===== config.mk =====
export PLATFORM = asap7
export DESIGN_NAME = inst_mem_loader
export DESIGN_NICKNAME = d
export VERILOG_FILES = /design/src/rtl/inst_loader_pkg.sv /design/src/rtl/byte_packer.sv /design/src/rtl/inst_mem_loader.sv
export SDC_FILE = /design/constraint.sdc
export NUM_CORES = 1
export LEC_CHECK = 0
export BUFFER_PORTS_ARGS = -buffer_cell BUFx4_ASAP7_75t_R
export CAP_MARGIN = 10
export CORE_ASPECT_RATIO = 1.2
export CORE_MARGIN = 1.2
export CORE_UTILIZATION = 50
export CORNER = BC
export CTS_BUF_LIST = BUFx8_ASAP7_75t_R BUFx16f_ASAP7_75t_R
export DETAILED_ROUTE_END_ITERATION = 8
export PLACE_DENSITY = 0.71
export SYNTH_ARGS = -nofsm -noshare
export SYNTH_HDL_FRONTEND = slang
export SYNTH_SLANG_ARGS = --single-unit

===== constraint.sdc =====
# times in ps, capacitances in fF
create_clock -name clk_i -period 335 [get_ports clk_i]
set_clock_uncertainty 20 [all_clocks]
set_input_delay 33.5 -clock clk_i [delete_from_list [all_inputs] [get_ports clk_i]]
set_output_delay 33.5 -clock clk_i [all_outputs]
set_load 5 [all_outputs]

===== src/rtl/inst_loader_pkg.sv =====
// Shared types and constants for the instruction-memory boot loader.
//   loader_state_t : loader FSM states
//   HDR_BYTES      : length-header size in bytes (little-endian word count)
//   BYTES_PER_WORD : stream bytes packed into one instruction word
//   WORD_W         : instruction word width in bits
package inst_loader_pkg;

  typedef enum logic [2:0] {
    StIdle,
    StLenLo,
    StLenHi,
    StData,
    StWrite,
    StDone
  } loader_state_t;

  localparam int unsigned HDR_BYTES      = 2;
  localparam int unsigned BYTES_PER_WORD = 4;
  localparam int unsigned WORD_W         = 8 * BYTES_PER_WORD;

endpackage


===== src/rtl/byte_packer.sv =====
// Little-endian byte packer: each push shifts a byte in from the top, so after
// four pushes the first byte sits in bits [7:0].
//   clk_i, rst_ni : clock, async active-low reset
//   clear_i       : empty the packer (priority over push_i)
//   push_i        : shift byte_i in
//   byte_i        : stream byte
//   word_o        : packed word (complete after the fourth push)
//   full_o        : three bytes held; the next push completes the word
module byte_packer
  import inst_loader_pkg::*;
(
  input  logic              clk_i,
  input  logic              rst_ni,
  input  logic              clear_i,
  input  logic              push_i,
  input  logic [7:0]        byte_i,
  output logic [WORD_W-1:0] word_o,
  output logic              full_o
);

  logic [1:0]        count_q, count_d;
  logic [WORD_W-1:0] word_q, word_d;

  always_comb begin
    count_d = count_q;
    word_d  = word_q;
    if (clear_i) begin
      count_d = '0;
      word_d  = '0;
    end else if (push_i) begin
      word_d  = {byte_i, word_q[WORD_W-1:8]};
      count_d = count_q + 2'd1;  // wraps to 0 on the fourth byte
    end
  end

  always_ff @(posedge clk_i or negedge rst_ni) begin
    if (!rst_ni) begin
      count_q <= '0;
      word_q  <= '0;
    end else begin
      count_q <= count_d;
      word_q  <= word_d;
    end
  end

  assign word_o = word_q;
  assign full_o = (count_q == 2'(BYTES_PER_WORD - 1));

endmodule


===== src/rtl/inst_mem_loader.sv =====
// Boot-time instruction memory writer. Takes a byte stream (2-byte word count N,
// then 4*N little-endian instruction bytes) and writes each word to consecutive
// word addresses from 0, holding the CPU off until the load completes cleanly.
//   clk_i, rst_ni         : clock, async active-low reset
//   start_i               : begin a load (honoured in idle/done only)
//   in_valid_i, in_data_i : byte stream input
//   in_ready_o            : a byte can be accepted this cycle
//   wr_en_o               : one-cycle write strobe
//   wr_adr_o, wr_data_o   : byte address (word aligned) and instruction word
//   cpu_hold_o            : high until a load completes without error
//   done_o, err_o         : load finished / length exceeded depth (levels)
module inst_mem_loader
  import inst_loader_pkg::*;
#(
  parameter int unsigned ADDR_W = 16
) (
  input  logic        clk_i,
  input  logic        rst_ni,
  input  logic        start_i,
  input  logic        in_valid_i,
  output logic        in_ready_o,
  input  logic [7:0]  in_data_i,
  output logic        wr_en_o,
  output logic [31:0] wr_adr_o,
  output logic [31:0] wr_data_o,
  output logic        cpu_hold_o,
  output logic        done_o,
  output logic        err_o
);

  // One extra bit so N == 2^ADDR_W reaches its last index without wrapping.
  localparam int unsigned IdxW = ADDR_W + 1;

  loader_state_t     state_q;
  logic [15:0]       n_q;
  logic [IdxW-1:0]   idx_q;
  logic              in_ready_q;
  logic              wr_en_q;
  logic [31:0]       wr_adr_q;
  logic [31:0]       wr_data_q;
  logic              cpu_hold_q;
  logic              done_q;
  logic              err_q;

  logic              xfer;
  logic [15:0]       len_full;
  logic              len_too_big;
  logic              last_word;
  logic              pk_clear;
  logic              pk_push;
  logic [WORD_W-1:0] pk_word;
  logic              pk_full;

  assign xfer        = in_valid_i && in_ready_q;
  assign len_full    = {in_data_i, n_q[7:0]};
  assign len_too_big = ({16'd0, len_full} > (32'd1 << ADDR_W));
  assign last_word   = (32'(idx_q) == (32'(n_q) - 32'd1));
  assign pk_clear    = (state_q == StLenHi) && xfer;
  assign pk_push     = (state_q == StData) && xfer;

  byte_packer u_packer (
    .clk_i   (clk_i),
    .rst_ni  (rst_ni),
    .clear_i (pk_clear),
    .push_i  (pk_push),
    .byte_i  (in_data_i),
    .word_o  (pk_word),
    .full_o  (pk_full)
  );

  always_ff @(posedge clk_i or negedge rst_ni) begin
    if (!rst_ni) begin
      state_q    <= StIdle;
      n_q        <= '0;
      idx_q      <= '0;
      in_ready_q <= 1'b0;
      wr_en_q    <= 1'b0;
      wr_adr_q   <= '0;
      wr_data_q  <= '0;
      cpu_hold_q <= 1'b1;
      done_q     <= 1'b0;
      err_q      <= 1'b0;
    end else begin
      wr_en_q <= 1'b0;
      unique case (state_q)
        StIdle: begin
          if (start_i) begin
            state_q    <= StLenLo;
            in_ready_q <= 1'b1;
          end
        end
        StLenLo: begin
          if (xfer) begin
            n_q[7:0] <= in_data_i;
            state_q  <= StLenHi;
          end
        end
        StLenHi: begin
          if (xfer) begin
            n_q[15:8] <= in_data_i;
            if (len_full == 16'd0) begin
              state_q    <= StDone;
              in_ready_q <= 1'b0;
              done_q     <= 1'b1;
              cpu_hold_q <= 1'b0;
            end else if (len_too_big) begin
              state_q    <= StDone;
              in_ready_q <= 1'b0;
              done_q     <= 1'b1;
              err_q      <= 1'b1;
            end else begin
              state_q <= StData;
              idx_q   <= '0;
            end
          end
        end
        StData: begin
          if (xfer && pk_full) begin
            state_q    <= StWrite;
            in_ready_q <= 1'b0;
            wr_en_q    <= 1'b1;
            wr_adr_q   <= 32'(idx_q[ADDR_W-1:0]) << 2;
          end
        end
        StWrite: begin
          wr_data_q <= pk_word;
          idx_q     <= idx_q + IdxW'(1);
          if (last_word) begin
            state_q    <= StDone;
            done_q     <= 1'b1;
            cpu_hold_q <= 1'b0;
          end else begin
            state_q    <= StData;
            in_ready_q <= 1'b1;
          end
        end
        StDone: begin
          if (start_i) begin
            state_q    <= StLenLo;
            in_ready_q <= 1'b1;
            done_q     <= 1'b0;
            err_q      <= 1'b0;
            cpu_hold_q <= 1'b1;
          end
        end
        default: begin
          state_q    <= StIdle;
          in_ready_q <= 1'b0;
        end
      endcase
    end
  end

  assign in_ready_o = in_ready_q;
  assign wr_en_o    = wr_en_q;
  assign wr_adr_o   = wr_adr_q;
  // The packer holds the finished word through the write cycle; the copy
  // keeps wr_data stable once new bytes start shifting in.
  assign wr_data_o  = wr_en_q ? pk_word : wr_data_q;
  assign cpu_hold_o = cpu_hold_q;
  assign done_o     = done_q;
  assign err_o      = err_q;

endmodule


==> results.md, run 1 <==
- Run status: finished, final reports clean
- Number of nets in the layout: a little under 900
- Via density per instance: slightly below 7
- GR Overflow Total: 0
- Worst-case register-to-register setup slack: between 20 and 25 ps
- Boundary pin count: 81
- Fraction of registers with async set or reset after synthesis: 100%
- Total wirelength of the detailed-routed design: ~2000 um
- Crit Path Category: reg2reg
- Maxcap violations: 0
- Cells on worst reg2reg path: 7
- Final-report max-slew violation count: 0
- Source of the worst hold timing path: in_data_i[6]
- CP arrival: approximately 330 ps
- Number of synthesized register bits: about 120
- Minimum clock period after layout: 314 ps
- Die Ht: approximately 18 um
- Clock sinks: around 120
- Buffers from clock root to sink, at most: 2
- Worst setup margin: approximately 21 ps
- Tot Pwr: between 3 and 4 mW
- Total CTS buffers: 17
- Reg-to-Reg End: idx_q[16]$_DFFE_PN0P_
- Commonest cells post-synth: 122 x DFFASRHQNx1_ASAP7_75t_R, 67 x BUFx2_ASAP7_75t_R, 63 x AND2x2_ASAP7_75t_R
- DRC errors left: 0
- Least-Margin Pin Slew: 186 ps
- Post-synthesis area per instance: 0.145 um2
- First-pass GRT wire length: about 3200 um
- Initial Util: ~51%
- Share of final-layout standard cells stronger than drive strength 1: about a third
- H-Tree Level Count: 4
- Row count: 56
- Design area: around 120 um2
- Worst hold margin: roughly 4 ps
- Critical Path Sink Type: flop
- Startpoint of the most critical register-to-register path: idx_q[0]$_DFFE_PN0P_
- Synthesis-to-layout area growth: 21.2%
- Cell depth of the worst hold path: 4
- Clock tree from TritonCTS: done
- Final-report hold violation count: 0
- Hold worst-path end: n_q[14]$_DFFE_PN0P_
- IR drop worst, VDD: approximately 0.0063 V
- Most common flop cell mapped by yosys: DFFASRHQNx1_ASAP7_75t_R
- CTS hold repair buffers: 25
- Post-route antenna net violation count: 0
- Synth area leaders: DFFASRHQNx1_ASAP7_75t_R 47%, AOI21x1_ASAP7_75t_R 7.2%, AND2x2_ASAP7_75t_R 5.6%
- Detailed-router iteration count before antenna repair: 4
- Worst path required time: approximately 360 ps
- CP max FO: 5
- Number of instances in the synthesized netlist: ~700
- HPWL after detailed placement: about 1400 um
- DIE WIDTH: approximately 15 um
- Area of placed instances: 111 um2
- Top cell type by total area after synthesis: DFFASRHQNx1_ASAP7_75t_R
- Worst-case setup slack after placement: between 20 and 30 ps
- Area of the die: ~270 um2
- N_diodes: 0
- Total negative setup slack: 0 ps
- Max Clock Freq: 3190 MHz
- Via Count: approximately 7000
- Number of global-route vias before repair: ~6400
- Max transition margin: roughly two fifths
- PD cells: about 29000 mW/mm2
- Clock root buffer master: BUFx8_ASAP7_75t_R
- Quantity of gates resized following cts: 0
- Number of setup buffers added after CTS: 0
- Top-area cell type share of the netlist area: 47.1%
- Total setup violations reported at the end of the flow: 0
- Static Leakage: between 60 and 70 nW
- Number of DRC markers in iteration 0: 198
- Final GP Congestion: roughly 0.53
- Most instantiated library cell after synthesis: DFFASRHQNx1_ASAP7_75t_R
- Final critical-path share of the clock period: between 90% and 100%
- Setup repair after global routing missed its margin: no
- Port Buffer Count: 63
- DR WL/cell: 1.97 um
- Portion of the post-synthesis area used by sequential elements: a little under half
- Path type of the worst min-delay path: in2reg
- Post-synth design cell area: 98.3 um2
- Overall global routing resource usage: 9.18%
- Clock transition at the registers of the reported paths: slightly below 9 ps
- Worst-Skew Late Latency: slightly below 60 ps
- Post-synthesis cell type count: 29
- Maximum number of pins on one net before global-route repair: 49
- Core region area: approximately 190 um2
- Fill cell count: ~1000
- Yosys warning count: 1
- Crit path launch type: flop
-- state kept, by name, indices dropped and copies added, names as in the netlist --
name,count
idx_q,17
n_q,16
state_q,3
u_packer.word_o,32
wr_adr_o,16
cpu_hold_o,1
u_packer.count_q,2
wr_data_q,32
in_ready_o,1
wr_en_o,1
done_o,1
-- per-stage QoR --
stage          cells  utilization (%)
2_1_floorplan    817                -
3_3_place_gp     941             57.4
3_5_place_dp     941             57.4
4_1_cts          995             61.8
5_1_grt          995             61.8
6_report         995             61.8
-- cell usage in the layout, fill, tap and decap left out, types with 38 or more instances in the layout --
master / n
OAI21x1_ASAP7_75t_R: 38
BUFx4_ASAP7_75t_R: 63
INVx1_ASAP7_75t_R: 49
NAND2x1_ASAP7_75t_R: 45
AND2x2_ASAP7_75t_R: 63
DFFASRHQNx1_ASAP7_75t_R: 122
AO21x1_ASAP7_75t_R: 41
OA21x2_ASAP7_75t_R: 49
AOI21x1_ASAP7_75t_R: 61
TIEHIx1_ASAP7_75t_R: 122
-- power by group --
group	total (mW)	internal, mW	switching (mW)	leakage (nW)
Clock	0.789	0.530	0.260	6.47
Combinational	1.53	0.744	0.785	40.8
Sequential	1.11	0.858	0.249	13.7
-- critical path, stage by stage, from the launching register on --
cell,delay (ps)
DFFASRHQNx1_ASAP7_75t_R,54
OR5x1_ASAP7_75t_R,44
OR5x1_ASAP7_75t_R,39
OR3x1_ASAP7_75t_R,31
OR4x1_ASAP7_75t_R,37
OR4x1_ASAP7_75t_R,30
XOR2x2_ASAP7_75t_R,25
OA21x2_ASAP7_75t_R,15
-- routing by layer --
layer	vias to the layer above	global-route usage [%]	wire (um)
M4	65	2.47	163
M3	428	19.1	1030
M6	0	0	0
M7	-	0	0
M5	0	2.24	47
M1	2512	-	-
M2	3882	21.0	721
-- cells by family after synthesis --
group | Yosys count | synth area share (%)
adder cells (fa/ha/maj) | 2 | 0.267
XOR/XNOR | 22 | 3.59
other | 2 | 0.0890
AND/OR/NAND/NOR | 212 | 19.5
flip-flops | 122 | 47.1
buffers and inverters | 117 | 7.24
AO/OA/AOI/OAI | 203 | 22.2
-- layout make-up --
| cell class | count | area, um2 | share of cell area [%] |
|---|---|---|---|
| sequential | 122 | 46.2 | 38.8 |
| multi-input combinational | 439 | 44.8 | 37.6 |
| timing repair buffer | 105 | 9.86 | 8.27 |
| clock buffer | 22 | 6.18 | 5.19 |
| tie | 139 | 6.08 | 5.10 |
| tap | 112 | 3.27 | 2.74 |
| inverter | 49 | 2.14 | 1.80 |
| clock inverter | 7 | 0.510 | 0.428 |
-- how the worst max path moves through the flow --
stage                               startpoint               endpoint  slack, ps  depth (start not counted)
after floorplan           idx_q[2]$_DFFE_PN0P_  idx_q[16]$_DFFE_PN0P_         24                          7
after global placement    idx_q[0]$_DFFE_PN0P_  idx_q[16]$_DFFE_PN0P_         32                          7
after detailed placement  idx_q[0]$_DFFE_PN0P_  idx_q[16]$_DFFE_PN0P_         28                          7
after CTS                 idx_q[0]$_DFFE_PN0P_  idx_q[16]$_DFFE_PN0P_         24                          7
after global routing      idx_q[0]$_DFFE_PN0P_  idx_q[16]$_DFFE_PN0P_         15                          7
final                     idx_q[0]$_DFFE_PN0P_  idx_q[16]$_DFFE_PN0P_         21                          7
(Power assumes the default switching activity.)
==> run 2: changes to the inputs <==
--- a/config.mk
+++ b/config.mk
@@ -13,7 +13,7 @@
 export CORNER = BC
 export CTS_BUF_LIST = BUFx8_ASAP7_75t_R BUFx16f_ASAP7_75t_R
 export DETAILED_ROUTE_END_ITERATION = 8
-export PLACE_DENSITY = 0.71
+export PLACE_DENSITY = 0.77
 export SYNTH_ARGS = -nofsm -noshare
 export SYNTH_HDL_FRONTEND = slang
 export SYNTH_SLANG_ARGS = --single-unit
==> run 2 against run 1 <==
  * Sequential power barely moved
  * Combinational power barely moved
  * Maximum frequency fell by 0.97%
  * Routed wire length fell by 2.4%
  * Critical path type unchanged
  * Largest power group unchanged
==> results.md, run 2 (same netlist as run 1, synthesis figures left out) <==
- Run status: finished, final reports clean
- DR WL/cell: 1.91 um
- Port Buffer Count: between 60 and 70
- N_diodes: 0
- Detailed-router iteration count before antenna repair: 3
- Crit path launch type: flop
- DRC errors left: 0
- Share of power burned in combinational logic: 44.9%
- Area of the die: ~270 um2
- Cells on worst reg2reg path: 7
- Row count: 56
- Max Clock Freq: around 3200 MHz
- HPWL after detailed placement: ~1300 um
- IR drop worst, VDD: just under 0.008 V
- Clock transition at the registers of the reported paths: between 8 and 9 ps
- Most used cells in the layout excluding fill and tap cells: 122 x DFFASRHQNx1_ASAP7_75t_R, 122 x TIEHIx1_ASAP7_75t_R, 63 x AND2x2_ASAP7_75t_R, 63 x BUFx4_ASAP7_75t_R, 61 x AOI21x1_ASAP7_75t_R
- Number of DRC markers in iteration 0: roughly 150
- Hold worst-path end: u_packer.word_o[25]$_DFFE_PN0P_
- Clock tree from TritonCTS: done
- Boundary pin count: just over 80
- Tot Pwr: 3.43 mW
- Number of nets in the layout: between 800 and 900
- Maximum number of pins on one net before global-route repair: 58
- DIE WIDTH: ~15 um
- Final GP Congestion: about 0.58
- Cell depth of the worst hold path: 5
- Static Leakage: 61.2 nW
- CP arrival: about 340 ps
- GR Overflow Total: 0
- Total CTS buffers: 17
- Fill cell count: 1002
- Clk pwr share: roughly 23%
- Final-report hold violation count: 0
- Max transition margin: roughly a third
- Worst path required time: roughly 360 ps
- Quantity of gates resized following cts: 0
- Post-route antenna net violation count: 0
- Startpoint of the most critical register-to-register path: idx_q[4]$_DFFE_PN0P_
- PD cells: approximately 29000 mW/mm2
- Source of the worst hold timing path: in_data_i[1]
- CP max FO: 5
- First-pass GRT wire length: 3090 um
- Die Ht: 17.8 um
- Least-Margin Pin Slew: slightly above 200 ps
- Clock sinks: 122
- Clock root buffer master: BUFx8_ASAP7_75t_R
- Via density per instance: 6.77
- Total wirelength of the detailed-routed design: around 1900 um
- Core region area: around 190 um2
- Crit Path Category: reg2reg
- Worst-case register-to-register setup slack: around 18 ps
- Setup repair after global routing missed its margin: no
- Int Power: roughly 2.1 mW
- Path type of the worst min-delay path: in2reg
- Reg-to-Reg End: idx_q[16]$_DFFE_PN0P_
- Overall global routing resource usage: roughly 9%
- Final critical-path share of the clock period: 94.6%
- Critical Path Sink Type: flop
- Sw power: ~1.3 mW
- Sequential group share of total power: 32.2%
- Net switching fraction of the power: about two fifths
- Total setup violations reported at the end of the flow: 0
- Synthesis-to-layout area growth: 21.7%
- Final-report max-slew violation count: 0
- Buffers from clock root to sink, at most: 2
- Number of setup buffers added after CTS: 0
- Number of global-route vias before repair: slightly above 6000
- Initial Util: between 50% and 60%
- Via Count: around 6800
- Maxcap violations: 0
- CTS hold repair buffers: 24
- Share of final-layout standard cells stronger than drive strength 1: between 30% and 40%
- Minimum clock period after layout: around 320 ps
- Total negative setup slack: 0 ps
- H-Tree Level Count: 4
- Worst-Skew Late Latency: 58 ps
## run 2: changes by cell type in the layout (fill, tap and decap cells not counted), sizes merged
cell     change
CKINVDC      +1
INV          +4
BUF          +1
## run 2: critical path, stage by stage (launching register included)
cell	delay [ps]
DFFASRHQNx1_ASAP7_75t_R	47
OR5x1_ASAP7_75t_R	46
OR5x1_ASAP7_75t_R	47
OR3x1_ASAP7_75t_R	34
OR4x1_ASAP7_75t_R	36
OR4x1_ASAP7_75t_R	30
XOR2x2_ASAP7_75t_R	25
OA21x2_ASAP7_75t_R	15
## run 2: power groups by stage
stage               Sequential [mW]  Clock [mW]  Combinational [mW]
CTS                            1.10       0.786                1.55
floorplan                      1.06           0                1.24
finish                         1.11       0.782                1.54
detailed placement             1.11           0                1.53
global placement               1.11           0                1.52
global route                   1.12       0.803                1.60
## run 2: cell type report
class	instances	area [um2]	area share (%)
sequential	122	46.2	38.7
multi-input combinational	439	44.8	37.5
timing repair buffer	108	10.1	8.47
tie	139	6.08	5.08
clock buffer	20	5.83	4.88
tap	112	3.27	2.73
inverter	49	2.14	1.79
clock inverter	12	1.08	0.902
## run 2: metal layers
metal / part of all wire [%] / global-route usage, % / routed length (um) / vias up
M1: - / - / - / 2521
M2: 37 / 21.1 / 709 / 3799
M3: 51 / 17.8 / 972 / 399
M4: 9.7 / 2.37 / 185 / 58
M5: 2.3 / 2.27 / 43 / 0
M6: 0 / 0 / 0 / 0
M7: 0 / 0 / 0 / -
## run 2: how the worst max path moves through the flow
stage                          from                    end  depth (start not counted)
2_1_floorplan  idx_q[2]$_DFFE_PN0P_  idx_q[16]$_DFFE_PN0P_                          7
3_3_place_gp   idx_q[4]$_DFFE_PN0P_  idx_q[16]$_DFFE_PN0P_                          7
3_5_place_dp   idx_q[4]$_DFFE_PN0P_  idx_q[16]$_DFFE_PN0P_                          7
4_1_cts        idx_q[4]$_DFFE_PN0P_  idx_q[16]$_DFFE_PN0P_                          7
5_1_grt        idx_q[4]$_DFFE_PN0P_  idx_q[16]$_DFFE_PN0P_                          7
6_report       idx_q[4]$_DFFE_PN0P_  idx_q[16]$_DFFE_PN0P_                          7
## run 2: through the flow
stage | std cells | setup slack [ps] | hold WS [ps] | utilization (%) | area (um2)
floorplan | 817 | 24.4 | -12.3 | - | 104
global route | 1001 | 12.5 | 3.40 | 62.1 | 120
CTS | 1001 | 20.2 | 1.75 | 62.1 | 120
finish | 1001 | 18.2 | 3.62 | 62.1 | 120
global placement | 945 | 25.4 | 17.8 | 57.6 | 111
detailed placement | 945 | 22.1 | 18.3 | 57.6 | 111
==> run 3: changes to the inputs <==
--- a/config.mk
+++ b/config.mk
@@ -9,11 +9,11 @@
 export CAP_MARGIN = 10
 export CORE_ASPECT_RATIO = 1.2
 export CORE_MARGIN = 1.2
-export CORE_UTILIZATION = 50
+export CORE_UTILIZATION = 46
 export CORNER = BC
 export CTS_BUF_LIST = BUFx8_ASAP7_75t_R BUFx16f_ASAP7_75t_R
 export DETAILED_ROUTE_END_ITERATION = 8
-export PLACE_DENSITY = 0.77
+export PLACE_DENSITY = 0.73
 export SYNTH_ARGS = -nofsm -noshare
 export SYNTH_HDL_FRONTEND = slang
 export SYNTH_SLANG_ARGS = --single-unit
==> run 3 against run 2 <==
  * Combinational power hardly changed
  * Die area is 7.4% higher
  * Maximum frequency up 0.19%
  * Setup slack improved by 0.59 ps
==> results.md, run 3 (same netlist as run 1, synthesis figures left out) <==
- Run status: finished, final reports clean
- Post-layout util: a little under three fifths
- Most used cells in the layout excluding fill and tap cells: 122 x DFFASRHQNx1_ASAP7_75t_R, 122 x TIEHIx1_ASAP7_75t_R, 63 x AND2x2_ASAP7_75t_R, 63 x BUFx4_ASAP7_75t_R, 61 x AOI21x1_ASAP7_75t_R
- Row count: 58
- Die Ht: approximately 18 um
- Max transition margin: a little under three fifths
- Maxcap violations: 0
- Via density per instance: about 6.7
- Boundary pin count: 81
- HPWL after detailed placement: ~1300 um
- PD cells: approximately 28000 mW/mm2
- Synthesis-to-layout area growth: 21.2%
- Placed Cells incl. Taps: 948
- Buffers from clock root to sink, at most: 2
- Maximum number of pins on one net before global-route repair: 60
- Crit Path Category: reg2reg
- Total negative setup slack: 0 ps
- Overall global routing resource usage: between 8 and 9%
- Path type of the worst min-delay path: in2reg
- Static Leakage: 60.9 nW
- Initial Util: 47.2%
- Number of global-route vias before repair: between 6000 and 7000
- Via Count: roughly 6700
- IR drop worst, VDD: about 0.0081 V
- Crit path launch type: flop
- Critical Path Sink Type: flop
- Number of DRC markers in iteration 0: 204
- DR WL/cell: around 1.9 um
- Fill cell count: about 1100
- Total CTS buffers: 17
- Area of the die: 290 um2
- Final critical-path share of the clock period: 94.4%
- DIE WIDTH: ~16 um
- CP max FO: 5
- Number of nets in the layout: between 800 and 900
- N_diodes: 0
- Total wirelength of the detailed-routed design: about 1900 um
- Quantity of gates resized following cts: 0
- Worst path required time: between 300 and 400 ps
- Clock root buffer master: BUFx8_ASAP7_75t_R
- Final-report hold violation count: 0
- Final-report max-slew violation count: 0
- Least-Margin Pin Slew: around 140 ps
- Clock transition at the registers of the reported paths: between 8 and 9 ps
- FF+latch area: about 46 um2
- CP arrival: between 300 and 400 ps
- Minimum clock period after layout: around 320 ps
- Worst-Skew Late Latency: 60 ps
- Worst-case register-to-register setup slack: 19 ps
- Clock sinks: approximately 120
- Area of the multi-input gates: about 45 um2
- Share of final-layout standard cells stronger than drive strength 1: 31.9%
- Post-route antenna net violation count: 0
- GR Overflow Total: 0
- DRC errors left: 0
- Detailed-router iteration count before antenna repair: 3
- Final GP Congestion: around 0.57
- H-Tree Level Count: 4
- Setup repair after global routing missed its margin: no
- Clock tree from TritonCTS: done
- Max Clock Freq: about 3200 MHz
- Port Buffer Count: 63
- First-pass GRT wire length: approximately 3100 um
- Core region area: 208 um2
- Post-route non-filler standard cell count: between 1000 and 1500
- Total setup violations reported at the end of the flow: 0
[run 3: changes by cell type in the layout (fill, tap and decap cells not counted)]
cell / delta
BUFx2_ASAP7_75t_R: -1
BUFx6f_ASAP7_75t_R: +1
INVx5_ASAP7_75t_R: -1
INVx4_ASAP7_75t_R: +2
BUFx8_ASAP7_75t_R: -1
CKINVDCx5p33_ASAP7_75t_R: -1
INVx1_ASAP7_75t_R: +3
BUFx3_ASAP7_75t_R: -2
INVx3_ASAP7_75t_R: -1
INVx2_ASAP7_75t_R: -3
[run 3: metal layers]
| layer | wire [um] | share of wire, % | up-vias | track usage (%) |
|---|---|---|---|---|
| M1 | - | - | 2515 | - |
| M2 | 726 | 39 | 3801 | 19.3 |
| M3 | 928 | 50 | 347 | 15.9 |
| M4 | 153 | 8.2 | 58 | 2.45 |
| M5 | 53 | 2.8 | 0 | 2.35 |
| M6 | 0 | 0 | 0 | 0 |
| M7 | 0 | 0 | - | 0 |
[run 3: cell type report]
cell class                      instances  share of cell area (%)
Sequential cell                       122                    38.8
Multi-Input combinational cell        439                    37.6
Timing Repair Buffer                  106                    8.42
Tie cell                              139                    5.11
Clock buffer                           19                    4.75
Tap cell                              116                    2.84
Inverter                               49                    1.80
Clock inverter                         11                   0.600
[run 3: per-stage QoR]
stage          total power [mW]  setup WS [ps]  hold slack (ps)  instance area (um2)
5_1_grt                    3.50           14.2             1.00                  119
6_report                   3.39           18.8             1.36                  119
3_3_place_gp               2.62           25.3             17.8                  111
2_1_floorplan              2.31           24.4            -12.3                  104
3_5_place_dp               2.64           24.4             18.5                  111
4_1_cts                    3.40           20.9             1.99                  119
[run 3: final timing paths]
path                                           start                               to  cells past startpoint
max reg2reg                     idx_q[4]$_DFFE_PN0P_            idx_q[16]$_DFFE_PN0P_                      7
max                             idx_q[4]$_DFFE_PN0P_            idx_q[16]$_DFFE_PN0P_                      7
max in group asynchronous                     rst_ni           cpu_hold_o$_DFFE_PN1P_                      5
min reg2reg                wr_data_q[20]$_DFFE_PN0P_        wr_data_q[20]$_DFFE_PN0P_                      1
min in group asynchronous                     rst_ni          wr_adr_o[2]$_DFFE_PN0P_                      5
min                                     in_data_i[1]  u_packer.word_o[25]$_DFFE_PN0P_                      5
[run 3: repair_timing]
item                       in CTS  in global routing
setup endpoints to repair       0                  0
hold buffers                   22                  1
hold endpoints to repair       63                  1
setup buffers                   0                  0
[run 3: power breakdown]
part / switching (mW) / total (mW) / internal, mW
logic: 0.778 / 1.53 / 0.749
clock network: 0.260 / 0.755 / 0.495
registers: 0.246 / 1.10 / 0.858
[run 3: critical path: stages, from the launching register on]
cell                     delay, ps
DFFASRHQNx1_ASAP7_75t_R         46
OR5x1_ASAP7_75t_R               46
OR5x1_ASAP7_75t_R               47
OR3x1_ASAP7_75t_R               33
OR4x1_ASAP7_75t_R               36
OR4x1_ASAP7_75t_R               30
XOR2x2_ASAP7_75t_R              25
OA21x2_ASAP7_75t_R              15
